$ cat src/rtl/mem_access_stage.sv
// mem_access_stage: LEGv8 memory stage between execute and writeback.
// Takes one operation at a time, runs it over a req/ack data bus with any
// number of wait states, aligns and extends load data, and hands registered
// results to writeback with a single-cycle out_valid pulse.
// Optional build macro: MEM_TIMEOUT_EN adds a bus wait-cycle watchdog that
// aborts a stuck transfer after TIMEOUT cycles and reports bus_error.
module mem_access_stage #(
    parameter int WORD    = 64,
    parameter int TIMEOUT = 255
) (
    input  logic                clk,
    input  logic                rst_n,
    input  logic                in_valid,
    output logic                busy,
    input  logic                mem_read,
    input  logic                mem_write,
    input  logic [1:0]          size,
    input  logic                sign_ext,
    input  logic [WORD-1:0]     alu_result,
    input  logic [WORD-1:0]     store_data,
    input  logic [WORD-1:0]     pc_in,
    input  logic [1:0]          mem_to_reg_in,
    input  logic [10:0]         opcode_in,
    output logic                mem_req,
    output logic                mem_we,
    output logic [WORD-1:0]     mem_addr,
    output logic [WORD/8-1:0]   mem_be,
    output logic [WORD-1:0]     mem_wdata,
    input  logic                mem_ack,
    input  logic [WORD-1:0]     mem_rdata,
    output logic                out_valid,
    output logic [WORD-1:0]     alu_result_out,
    output logic [WORD-1:0]     read_data_out,
    output logic [WORD-1:0]     pc_out,
    output logic [1:0]          mem_to_reg_out,
    output logic [10:0]         opcode_out,
    output logic                misalign_fault,
    output logic                bus_error
);

    localparam int LANES = WORD / 8;
    localparam int OFFW  = $clog2(LANES);

    typedef enum logic [1:0] {IDLE, REQ, DONE} state_t;

    // The watchdog counter is 8 bits wide; an out-of-range TIMEOUT leaves
    // this marker block in the elaborated hierarchy where it is easy to spot.
    if (TIMEOUT < 1 || TIMEOUT > 255) begin : g_timeout_out_of_range
    end

    state_t                 state_q, state_d;
    logic                   mem_req_q, mem_req_d;
    logic                   mem_we_q, mem_we_d;
    logic [WORD-1:0]        mem_addr_q, mem_addr_d;
    logic [LANES-1:0]       mem_be_q, mem_be_d;
    logic [WORD-1:0]        mem_wdata_q, mem_wdata_d;
    logic                   out_valid_q, out_valid_d;
    logic [WORD-1:0]        alu_q, alu_d;
    logic [WORD-1:0]        rdata_out_q, rdata_out_d;
    logic [WORD-1:0]        pc_q, pc_d;
    logic [1:0]             m2r_q, m2r_d;
    logic [10:0]            opc_q, opc_d;
    logic                   misalign_q, misalign_d;
    logic                   bus_err_q, bus_err_d;
    logic [1:0]             size_q, size_d;
    logic                   sign_q, sign_d;
    logic                   load_q, load_d;
`ifdef MEM_TIMEOUT_EN
    logic [7:0]             wait_cnt_q, wait_cnt_d;
`endif

    // Lane decode of the incoming operation (used only at capture time)
    logic [OFFW-1:0]        in_lo;
    logic [OFFW-1:0]        size_mask;
    logic                   in_misalign;
    logic [LANES-1:0]       in_be;
    logic [WORD-1:0]        in_wdata;

    // Load extraction from the bus word using the captured lane/size/sign
    logic [WORD-1:0]        ld_shift;
    logic [WORD-1:0]        ld_keep;
    logic                   ld_msb;
    logic [WORD-1:0]        ld_data;

    // Decode byte-lane offset, alignment, enables and shifted store data
    always_comb begin
        in_lo       = alu_result[OFFW-1:0];
        size_mask   = OFFW'((1 << size) - 1);
        in_misalign = (in_lo & size_mask) != '0;
        in_be       = LANES'(((1 << (1 << size)) - 1) << in_lo);
        in_wdata    = store_data << {in_lo, 3'b000};
    end

    // Right-align returned data, keep 2^size bytes, then sign/zero extend
    always_comb begin
        ld_shift = mem_rdata >> {alu_q[OFFW-1:0], 3'b000};
        ld_keep  = ~({WORD{1'b1}} << (8 << size_q));
        case (size_q)
            2'd0:    ld_msb = ld_shift[7];
            2'd1:    ld_msb = ld_shift[15];
            2'd2:    ld_msb = ld_shift[31];
            default: ld_msb = ld_shift[WORD-1];
        endcase
        ld_data = (ld_shift & ld_keep) | ((sign_q && ld_msb) ? ~ld_keep : '0);
    end

    // Next-state and next-output logic for the IDLE/REQ/DONE sequencer
    always_comb begin
        state_d     = state_q;
        mem_req_d   = mem_req_q;
        mem_we_d    = mem_we_q;
        mem_addr_d  = mem_addr_q;
        mem_be_d    = mem_be_q;
        mem_wdata_d = mem_wdata_q;
        out_valid_d = 1'b0;
        alu_d       = alu_q;
        rdata_out_d = rdata_out_q;
        pc_d        = pc_q;
        m2r_d       = m2r_q;
        opc_d       = opc_q;
        misalign_d  = misalign_q;
        bus_err_d   = bus_err_q;
        size_d      = size_q;
        sign_d      = sign_q;
        load_d      = load_q;
`ifdef MEM_TIMEOUT_EN
        wait_cnt_d  = wait_cnt_q;
`endif
        case (state_q)
            IDLE: begin
                if (in_valid) begin
                    alu_d       = alu_result;
                    pc_d        = pc_in;
                    m2r_d       = mem_to_reg_in;
                    opc_d       = opcode_in;
                    size_d      = size;
                    sign_d      = sign_ext;
                    load_d      = mem_read;
                    rdata_out_d = '0;
                    misalign_d  = 1'b0;
                    bus_err_d   = 1'b0;
                    if (!mem_read && !mem_write) begin
                        state_d     = DONE;
                        out_valid_d = 1'b1;
                    end else if (in_misalign) begin
                        // Faulting access never reaches the bus
                        misalign_d  = 1'b1;
                        state_d     = DONE;
                        out_valid_d = 1'b1;
                    end else begin
                        state_d     = REQ;
                        mem_req_d   = 1'b1;
                        mem_we_d    = mem_write;
                        mem_addr_d  = {alu_result[WORD-1:OFFW], {OFFW{1'b0}}};
                        mem_be_d    = in_be;
                        mem_wdata_d = in_wdata;
`ifdef MEM_TIMEOUT_EN
                        wait_cnt_d  = '0;
`endif
                    end
                end
            end
            REQ: begin
                if (mem_ack) begin
                    state_d     = DONE;
                    out_valid_d = 1'b1;
                    mem_req_d   = 1'b0;
                    mem_we_d    = 1'b0;
                    mem_addr_d  = '0;
                    mem_be_d    = '0;
                    mem_wdata_d = '0;
                    if (load_q) rdata_out_d = ld_data;
                end
`ifdef MEM_TIMEOUT_EN
                else if (int'(wait_cnt_q) + 1 >= TIMEOUT) begin
                    // Give up on the slave; any later ack lands outside REQ
                    state_d     = DONE;
                    out_valid_d = 1'b1;
                    bus_err_d   = 1'b1;
                    mem_req_d   = 1'b0;
                    mem_we_d    = 1'b0;
                    mem_addr_d  = '0;
                    mem_be_d    = '0;
                    mem_wdata_d = '0;
                end else begin
                    wait_cnt_d  = wait_cnt_q + 8'd1;
                end
`endif
            end
            default: begin
                state_d = IDLE;
            end
        endcase
    end

    // State and registered outputs; async reset kills any in-flight request
    always_ff @(posedge clk or negedge rst_n) begin
        if (!rst_n) begin
            state_q     <= IDLE;
            mem_req_q   <= 1'b0;
            mem_we_q    <= 1'b0;
            mem_addr_q  <= '0;
            mem_be_q    <= '0;
            mem_wdata_q <= '0;
            out_valid_q <= 1'b0;
            alu_q       <= '0;
            rdata_out_q <= '0;
            pc_q        <= '0;
            m2r_q       <= '0;
            opc_q       <= '0;
            misalign_q  <= 1'b0;
            bus_err_q   <= 1'b0;
            size_q      <= '0;
            sign_q      <= 1'b0;
            load_q      <= 1'b0;
`ifdef MEM_TIMEOUT_EN
            wait_cnt_q  <= '0;
`endif
        end else begin
            state_q     <= state_d;
            mem_req_q   <= mem_req_d;
            mem_we_q    <= mem_we_d;
            mem_addr_q  <= mem_addr_d;
            mem_be_q    <= mem_be_d;
            mem_wdata_q <= mem_wdata_d;
            out_valid_q <= out_valid_d;
            alu_q       <= alu_d;
            rdata_out_q <= rdata_out_d;
            pc_q        <= pc_d;
            m2r_q       <= m2r_d;
            opc_q       <= opc_d;
            misalign_q  <= misalign_d;
            bus_err_q   <= bus_err_d;
            size_q      <= size_d;
            sign_q      <= sign_d;
            load_q      <= load_d;
`ifdef MEM_TIMEOUT_EN
            wait_cnt_q  <= wait_cnt_d;
`endif
        end
    end

    assign busy           = (state_q != IDLE);
    assign mem_req        = mem_req_q;
    assign mem_we         = mem_we_q;
    assign mem_addr       = mem_addr_q;
    assign mem_be         = mem_be_q;
    assign mem_wdata      = mem_wdata_q;
    assign out_valid      = out_valid_q;
    assign alu_result_out = alu_q;
    assign read_data_out  = rdata_out_q;
    assign pc_out         = pc_q;
    assign mem_to_reg_out = m2r_q;
    assign opcode_out     = opc_q;
    assign misalign_fault = misalign_q;
    assign bus_error      = bus_err_q;

endmodule
$ cat config.mk
export PLATFORM = ihp-sg13g2
export DESIGN_NAME = mem_access_stage
export DESIGN_NICKNAME = d
export VERILOG_FILES = /design/src/rtl/mem_access_stage.sv
export SDC_FILE = /design/constraint.sdc
export NUM_CORES = 1
export LEC_CHECK = 0
export BUFFER_PORTS_ARGS = -buffer_cell sg13g2_buf_2
export CAP_MARGIN = 20
export CORE_UTILIZATION = 56
export DETAILED_ROUTE_END_ITERATION = 7
export PLACE_DENSITY = 0.88
export SYNTH_ARGS = -nofsm -noshare
export SYNTH_HDL_FRONTEND = slang
export SYNTH_SLANG_ARGS = --single-unit
$ cat constraint.sdc
create_clock -name clk -period 4 [get_ports clk]
set_input_delay 0.8 -clock clk [delete_from_list [all_inputs] [get_ports clk]]
set_output_delay 0.8 -clock clk [all_outputs]
set_load 0.01 [all_outputs]
# [Yosys cells after proc, flatten, opt, wreduce, memory -nomap -nowiden]
# Index checks and enable logic that the tools add are counted.
[totals] latchBits=0 mem_bits_rw=0 memories=0 register_bits=351 output_inout_bits=347 mem_bits_ro=0 in_bits=278
[classes] n_div=0 shifts=7 bitwise=5 n_mul=0 n_addsub=2 n_eq_ne=8 order_cmp=0 reduce_logical=13 n_mux=40
[op_table] operator="$mux 64" n=11
[op_table] operator="$pmux 64 s2" n=3
[op_table] operator="$not 64->64" n=2
[op_table] operator="$and 64x64->64" n=1
[op_table] operator="$or 64x64->64" n=1
[op_table] operator="$shl 64x32->64 const A" n=1
[op_table] operator="$shl 64x6->64" n=1
[op_table] operator="$shr 64x6->64" n=1
[op_table] operator="$mux 8" n=4
[op_table] operator="$shl 1x2->32 const A" n=1
[op_table] operator="$shl 1x32->32 const A" n=1
[op_table] operator="$shl 32x3->8" n=1
[op_table] operator="$shl 4x2->32 const A" n=1
[op_table] operator="$sub 32x2->32 const B" n=1
[op_table] operator="$pmux 8 s2" n=1
[op_table] operator="$mux 1" n=12
[op_table] operator="$ne 2x2->1 const B" n=5
[op_table] operator="$mux 2" n=4
[op_table] operator="$pmux 1 s2" n=3
[op_table] operator="$reduce_and 5->1" n=1
[op_table] operator="$eq 2x1->1 const B" n=2
[op_table] operator="$logic_not 2->1" n=2
[op_table] operator="$pmux 2 s2" n=1
[op_table] operator="$reduce_and 2->1" n=2
[op_table] operator="other kinds (9)" n=12

# [Depth between registers and ports, before layout]
# Gate-level depths: netlist (run 1).
[depth] word_depth=9 mapped_depth=12

# [Worst setup path after synthesis (run 1)]
# No wires, ideal clock.
[synth_path] path_type="input -> register" startpoint="input alu_result[1]" endpoint="register mem_be_q[1], in the netlist mem_be[1]" n_path_buf=7 setup_ns=0.122 path_stages=12 slack_ns=1.966 arrival_time_ns=1.912 required_ns=3.878 path_cell_list="buf_4 > or2_1 > buf_4 > a221oi_1 > buf_2 > a22oi_1 > buf_4 > nor2_2 > buf_8 > buf_16 > buf_16 > mux2_1"
[synth_between] elab_chain_cells=5 word_cells_on_any_way=9 cone_classes="eq/ne (1); shift (1); mux (4); bitwise (1); reduce/logical (2)"
[synth_lines] item="from (decl)" line_no="19" text="input logic [WORD-1:0] alu_result,"
[synth_lines] item="$shl 32x3->8" line_no="90" text="in_be = LANES'(((1 << (1 << size)) - 1) << in_lo);"
[synth_lines] item="$mux 8" line_no="145" text="end else if (in_misalign) begin"
[synth_lines] item="$mux 8" line_no="142" text="if (!mem_read && !mem_write) begin"
[synth_lines] item="$mux 8" line_no="131" text="if (in_valid) begin"
[synth_lines] item="$pmux 8 s2" line_no="129" text="case (state_q)"
[synth_lines] item="to (signal assigned)" line_no="224" text="mem_be_q <= mem_be_d;"
[synth_lines] item="to (decl)" line_no="55" text="logic [LANES-1:0] mem_be_q, mem_be_d;"
# Parallel ways exist; a longest one is shown, timed or not. The select of a mux whose other input is x is not followed.
# A chain may end at the register's enable or synchronous reset.

# [Final worst setup path (run 1)]
[layout_path] startpoint="input alu_result[0]" endpoint="register mem_addr_q[34], in the netlist mem_addr[34]"
[layout_between] elab_chain_cells=4
[layout_lines] item="$and 3x3->3" line_no="89" text="in_misalign = (in_lo & size_mask) != '0;"
[layout_lines] item="$reduce_bool 3->1" line_no="89"
[layout_lines] item="$ne 2x2->1 (no line)"
[layout_lines] item="$reduce_and 5->1 (no line)"
[layout_lines] item="to (signal assigned)" line_no="223" text="mem_addr_q <= mem_addr_d;"
[layout_lines] item="to (decl)" line_no="54" text="logic [WORD-1:0] mem_addr_q, mem_addr_d;"
# Every way passes these cells.

==> results of run 1 <==
## worst reg2reg max path, delay by kind of cell, from the launching register on
family	cells	stage delay (ns)
DFF	1	0.31
AOI/OAI and AO/OA	2	0.17
and+or+nand+nor	2	0.20
muxes	1	0.29
buffers and inverters	5	1.29
## placed cells by master (no fill, tap or decap)
master,Yosys,layout
buf_2,61,621
dfrbpq_1,348,348
o21ai_1,320,320
buf_1,86,242
mux2_1,189,189
nand2_1,128,128
inv_1,90,90
a21oi_1,81,81
a22oi_1,67,67
nand3_1,56,56
buf_16,2,48
mux4_1,44,44
or2_1,37,37
nor3_1,29,29
nor2_1,28,28
and2_1,24,24
nand2b_1,23,23
a221oi_1,14,14
a21o_1,14,14
buf_8,6,9
nor2b_1,8,8
nor4_1,6,6
tielo,1,4
nand3b_1,2,2
nor2_2,1,1
nand4_1,1,1
nor4_2,1,1
and3_1,1,1
inv_4,0,1
buf_4,18,1
## logic make-up after synthesis
group	Yosys count	share of synthesized area (%)
flip-flops	348	53.35
AND/OR/NAND/NOR	345	9.029
AO/OA/AOI/OAI	496	14.85
other	1	0.02271
multiplexers	233	15.98
buffers and inverters	263	6.763
## synthesized netlist by cell type (2+ instances only)
master    count
buf_8         6
a221oi_1     14
a21oi_1      81
buf_1        86
nand3b_1      2
or2_1        37
buf_4        18
and2_1       24
inv_1        90
buf_2        61
nor3_1       29
o21ai_1     320
nor2_1       28
a21o_1       14
mux4_1       44
buf_16        2
a22oi_1      67
nand2b_1     23
mux2_1      189
dfrbpq_1    348
nand2_1     128
nor4_1        6
nor2b_1       8
nand3_1      56
## flip-flops by register name, summed over array words and instances, names as in the netlist, 2 cells and up
| name | cells |
|---|---|
| alu_result_out | 64 |
| mem_wdata | 64 |
| pc_out | 64 |
| read_data_out | 64 |
| mem_addr | 61 |
| opcode_out | 11 |
| mem_be | 8 |
| mem_to_reg_out | 2 |
| size_q | 2 |
| state_q | 2 |
## final timing paths
kind	startpoint	to	depth (start not counted)
hold reg to reg	mem_addr[9]$_DFFE_PN0P_	mem_addr[9]$_DFFE_PN0P_	2
max in group asynchronous	rst_n	read_data_out[52]$_DFFE_PN0P_	6
min in group asynchronous	rst_n	mem_wdata[51]$_DFFE_PN0P_	2
hold / removal	mem_addr[9]$_DFFE_PN0P_	mem_addr[9]$_DFFE_PN0P_	2
setup / recovery	alu_result[0]	mem_addr[34]$_DFFE_PN0P_	11
setup reg to reg	alu_result_out[1]$_DFFE_PN0P_	read_data_out[26]$_DFFE_PN0P_	10
## where the power goes
part	total (mW)	switching, mW	internal (mW)
clock network	2.92	1.02	1.90
registers	6.51	0.440	6.07
logic	3.11	1.71	1.41
## stage by stage
stage                     cell area (um2)  total power, mW  util [%]  instances  hold slack, ns
after floorplan                     31980            8.088         -       1689          0.2951
final                               40110            12.55     71.74       2438          0.2898
after detailed placement            37710            9.565     67.45       2380          0.2851
after global routing                40110            12.93     71.74       2438          0.3087
after global placement              37710            9.432     67.45       2380          0.2799
after CTS                           40110            12.50     71.74       2438          0.2927
## cell type report
| cell class | count | area, um2 |
|---|---|---|
| sequential | 348 | 17050 |
| fill | 2291 | 15800 |
| multi-input combinational | 1074 | 12740 |
| timing repair buffer | 864 | 7405 |
| clock buffer | 57 | 2390 |
| inverter | 90 | 489.9 |
| tie | 4 | 29.03 |
| clock inverter | 1 | 10.89 |
## metal layers
layer   share of wire, %  global-route usage (%)
Metal2                51                   39.64
Metal3                42                   22.15
Metal4               7.0                  0.6917
Metal5             0.066                 0.01815
==> reports/metrics.cfg, run 1 <==
[outcome]
status=finished, final reports clean

[setup_path]
cp_top_family=compound AO/OA/AOI/OAI gates
crit_type=input port to flop
cp_common_cell=buf_1
cp-start-kind=input port
crit_chain=buf_2 > buf_1 > a21o_1 > a221oi_1 > a22oi_1 > buf_1 > buf_1 > buf_1 > buf_1 > o21ai_1 > o21ai_1
reg2reg_slack_ns=1.61
critPathMaxStageDelay_ns=0.36
crit_fanout=8
critPathCaptureType=flop
cp.required_ns=4.19
arrival_ns=2.68
path_buf_inv=6
crit_slowest_cell=a221oi_1

[sta]
fmaxAchievable_mhz=400.5
period_needed_ns=2.497
max_slew_margin_pct=75.60
finalSetupViolations=0
period_share_pct=62.42
hold_viol=0
rsz0062_at_grt=no
finalMaxSlewViolations=0
setup_tns_ns=0
tightest_slew_ns=0.6118
fin_ws_ns=1.503
drv_fanout=0
fin_skew_ns=0.01410

[detailed_routing]
post_drt_wl_per_cell_um=37.26
drt_first_pass_iters=5
via_per_inst=6.888
metal2_length_mm=46.52
ant_nets=0
totalWireLength_mm=90.85
vias=16790
drcViolationCount=0
drt_iter0_markers=1447
dr_wl_metal4_mm=6.348
wl_metal3_mm=37.92

[synth]
synth_top_area_cell=dfrbpq_1
yosysTopAreaCellShare_pct=53.35
netlist_instances=1686
synth_flop_cell=dfrbpq_1
ys_seq_elements=348
synth.distinct_cells=29
postSynthAreaPerCell_um2=18.95
ys_top_cells_by_area=dfrbpq_1 (53%), mux2_1 (11%), o21ai_1 (9.1%)
yosysWarnings=1
netlist_area_mm2=0.03196
seq_area_frac_synth_pct=53.35

[clock_network]
clkSinkCount=348
cts.clk_slew.worst_paths_ns=0.03
htreeDepth=3
cts_tree=done
worstSkewPairLatency_ns=0.32
cts_root_buf=buf_8
numCtsBuffers=53
clockBufferDepth=3
holdBufCountCts=0
cts_resized=0
cts_setup_buffers=0

[final_layout]
nets=2713
antennaDiodeCount=0
area_growth_pct=25.52
drive_above_1_share_pct=27.97

[place]
post-place-ws_ns=1.282
gp_congestion=0.6275
dp_hpwl_mm=73.68
io_buffer_count=620

[floorplan]
die-area_mm2=0.07501
die_x_um=273.9
rows=62
core_mm2=0.05591
initial_core_util_pct=57.16
pin_count=625
tap_cells=0
die_h_um=273.9

[global_route]
overflow=0
grt_pass1_wl_mm=132.3
grt_max_degree=9
antenna_found_initial=0
grt_pass1_vias=16380
track_usage_pct=15.15

[worst_hold_path]
worstHoldPathType=flop to flop

[flow_run]
maxCapViolations=0

[power_and_ir_drop]
ir_drop_mv=5.867
power.leakage_nw=1334
powerDensity_mw_per_mm2=312.8

No activity file was read; power rests on OpenSTA's default activity.
==> run 2, diff against run 1 <==
ABC_AREA = 1   (was not set)
CORE_UTILIZATION = 47   (was 56)
PLACE_DENSITY = 0.78   (was 0.88)
clock period = 2.08 ns   (was 4 ns; I/O delays follow)
==> run 2 against run 1 <==
Sequential power up 120%. Design area rose by 1.6%. Combinational power rose to 3.2 times the previous value. Via count is 3.0% higher. Non-clock buffer count up 47. Highest routed layer unchanged. Largest cell class unchanged. Largest power group unchanged.
==> reports/metrics.cfg, run 2 <==
[global_route]
overflow=0  ; unchanged
grt_pass1_vias=17530  ; +7.1%
antenna_found_initial=0  ; unchanged
track_usage_pct=13.07  ; -2.1 points
grt_pass1_wl_mm=133.9  ; +1.2%
grt_max_degree=9  ; unchanged

[setup_path]
cp-start-kind=flop
critical_path_cell_count=12  ; +1
crit_fanout=8  ; unchanged
crit_slowest_cell=dfrbpq_1
timing.rr.end=read_data_out[17]$_DFFE_PN0P_
crit_chain=buf_1 > buf_1 > buf_1 > buf_1 > nor2_1 > a21oi_1 > a21oi_1 > o21ai_1 > nand3_1 > nand2_1 > nand2_1 > nand2_1
cp_common_cell=buf_1
timing.rr.start=alu_result_out[0]$_DFFE_PN0P_
critPathMaxStageDelay_ns=0.33  ; -0.03 ns
cp_top_family=buffers and inverters
arrival_ns=2.13  ; -0.55 ns
path_buf_inv=4  ; -2
cp.required_ns=2.29  ; -1.90 ns
reg2reg_slack_ns=0.16  ; -1.45 ns
reg2reg_depth=12  ; +2
crit_type=flop to flop
critPathCaptureType=flop
crit_start=alu_result_out[0]$_DFFE_PN0P_

[synth]
seq_area_frac_synth_pct=52.60  ; -0.76 points
ys_seq_elements=348  ; unchanged
synth_commonest_cells=nand2_1 (349), dfrbpq_1 (348), o21ai_1 (239), a21oi_1 (173), inv_1 (145)
synth_most_common_cell=nand2_1
netlist_area_mm2=0.03241  ; +1.4%
yosysTopAreaCellShare_pct=52.60  ; -0.76 points
synth_top_area_cell=dfrbpq_1
synth_flop_cell=dfrbpq_1
netlist_instances=1977  ; +17%
postSynthAreaPerCell_um2=16.40  ; -13%
synth.distinct_cells=27  ; -6.9%
yosysWarnings=1  ; unchanged
ys_top_cells_by_area=dfrbpq_1 (53%), nand2_1 (7.8%), o21ai_1 (6.7%)

[flow_run]
maxCapViolations=0  ; unchanged

[final_layout]
nets=3069  ; +13%
area_growth_pct=25.76
ff_latch_area_mm2=0.01705  ; unchanged
multi_input_area_mm2=0.01243  ; -2.4%
drive_above_1_share_pct=29.85  ; +1.9 points
layoutNonFillerInstCount=2794  ; +15%
fill_cells=3496  ; +53%
antennaDiodeCount=0  ; unchanged
final_common_cell=buf_2
final_cell_mix=buf_2 (643), nand2_1 (349), dfrbpq_1 (348)

[detailed_routing]
vias=17300  ; +3.0%
drt_iter0_markers=1312  ; -9.3%
drcViolationCount=0  ; unchanged
metal2_length_mm=44.45  ; -4.5%
ant_nets=0  ; unchanged
wl_metal3_mm=42.07  ; +11%
dr_wl_metal4_mm=6.035  ; -4.9%
via_per_inst=6.192  ; -10%
totalWireLength_mm=92.59  ; +1.9%
post_drt_wl_per_cell_um=33.14  ; -11%
drt_first_pass_iters=5  ; unchanged

[floorplan]
core_mm2=0.06836  ; +22%
tap_cells=0  ; unchanged
die_x_um=297.6  ; +8.7%
die_h_um=297.6  ; +8.7%
rows=69  ; +11%
die-area_mm2=0.08857  ; +18%
pin_count=625  ; unchanged
initial_core_util_pct=47.42  ; -9.7 points

[clock_network]
cts.clk_slew.worst_paths_ns=0.03  ; about the same
worstSkewPairLatency_ns=0.34  ; +0.02 ns
cts_tree=done
cts_root_buf=buf_8
clkSinkCount=348  ; unchanged
htreeDepth=3  ; unchanged
clockBufferDepth=3  ; unchanged
cts_resized=0  ; unchanged
cts_setup_buffers=0  ; unchanged
numCtsBuffers=53  ; unchanged
holdBufCountCts=0  ; unchanged

[outcome]
status=finished, final reports clean

[power_and_ir_drop]
finalPower_mw=29.96  ; +140%
ir_drop_mv=16.43  ; +180%
powerDensity_mw_per_mm2=735.0  ; +130%
power.leakage_nw=2037  ; +53%

[sta]
max_slew_margin_pct=86.86  ; +11 points
fin_skew_ns=0.02009  ; +0.005985 ns
fmaxAchievable_mhz=522.0
finalMaxSlewViolations=0  ; unchanged
period_needed_ns=1.916
finalSetupViolations=0  ; unchanged
tightest_slew_ns=0.3295  ; -0.2823 ns
rsz0062_at_grt=no
period_share_pct=92.09
hold_viol=0  ; unchanged
setup_tns_ns=0  ; unchanged
drv_fanout=0  ; unchanged

[place]
gp_congestion=0.6486  ; +3.4%
dp_hpwl_mm=77.32  ; +4.9%
io_buffer_count=620  ; unchanged
post-place-cells=2736  ; +15%

[worst_hold_path]
worstHoldPathType=input port to flop
hold_start=mem_ack
whs_path_depth=2  ; unchanged
min_to=state_q[0]$_DFFE_PN0P_

[run 2: final cells by class]
| class | instances | area share, % |
|---|---|---|
| timing repair buffer | 911 | 19.57 |
| multi-input combinational | 1318 | 30.50 |
| clock buffer | 57 | 5.862 |
| tie | 4 | 0.07122 |
| sequential | 348 | 41.82 |
| clock inverter | 1 | 0.02671 |
| inverter | 155 | 2.150 |
[run 2: where the power goes]
| part | internal (mW) | switching, mW | total (mW) |
|---|---|---|---|
| clock | 3.66 | 1.97 | 5.62 |
| combinational | 4.18 | 5.71 | 9.89 |
| sequential | 13.1 | 1.31 | 14.4 |
| total | 21.0 | 8.98 | 30.0 |
[run 2: how the worst max path moves through the flow]
stage,to,slack (ns)
floorplan,mem_addr[10]$_DFFE_PN0P_,0.65
global route,read_data_out[19]$_DFFE_PN0P_,0.06
CTS,read_data_out[20]$_DFFE_PN0P_,0.23
finish,read_data_out[17]$_DFFE_PN0P_,0.16
global placement,pc_out[33]$_DFFE_PN0P_,0.21
detailed placement,pc_out[2]$_DFFE_PN0P_,0.13
[run 2: routing by layer]
layer | track usage (%) | part of all wire [%] | vias up
Metal3 | 21.39 | 45 | 790
Metal1 | - | - | 8371
Metal2 | 30.77 | 48 | 8128
Metal4 | 1.138 | 6.5 | 12
Metal5 | 0 | 0.044 | -
[run 2: cell families after synthesis]
logic type             share of synthesized area, %
AND/OR/NAND/NOR                               19.03
flip-flops                                    52.60
multiplexers                                  5.766
buffers and inverters                         9.023
other                                       0.02239
AO/OA/AOI/OAI                                 13.57
[run 2: through the flow]
| step | area (um2) | worst slack (ns) | hold slack [ns] | utilization, % |
|---|---|---|---|---|
| 2_1_floorplan | 32440 | 0.6458 | 0.2830 | - |
| 3_3_place_gp | 38360 | 0.2147 | 0.2812 | 56.12 |
| 3_5_place_dp | 38360 | 0.1281 | 0.2835 | 56.12 |
| 4_1_cts | 40760 | 0.2287 | 0.2329 | 59.64 |
| 5_1_grt | 40760 | 0.06033 | 0.2265 | 59.64 |
| 6_report | 40760 | 0.1645 | 0.2536 | 59.64 |
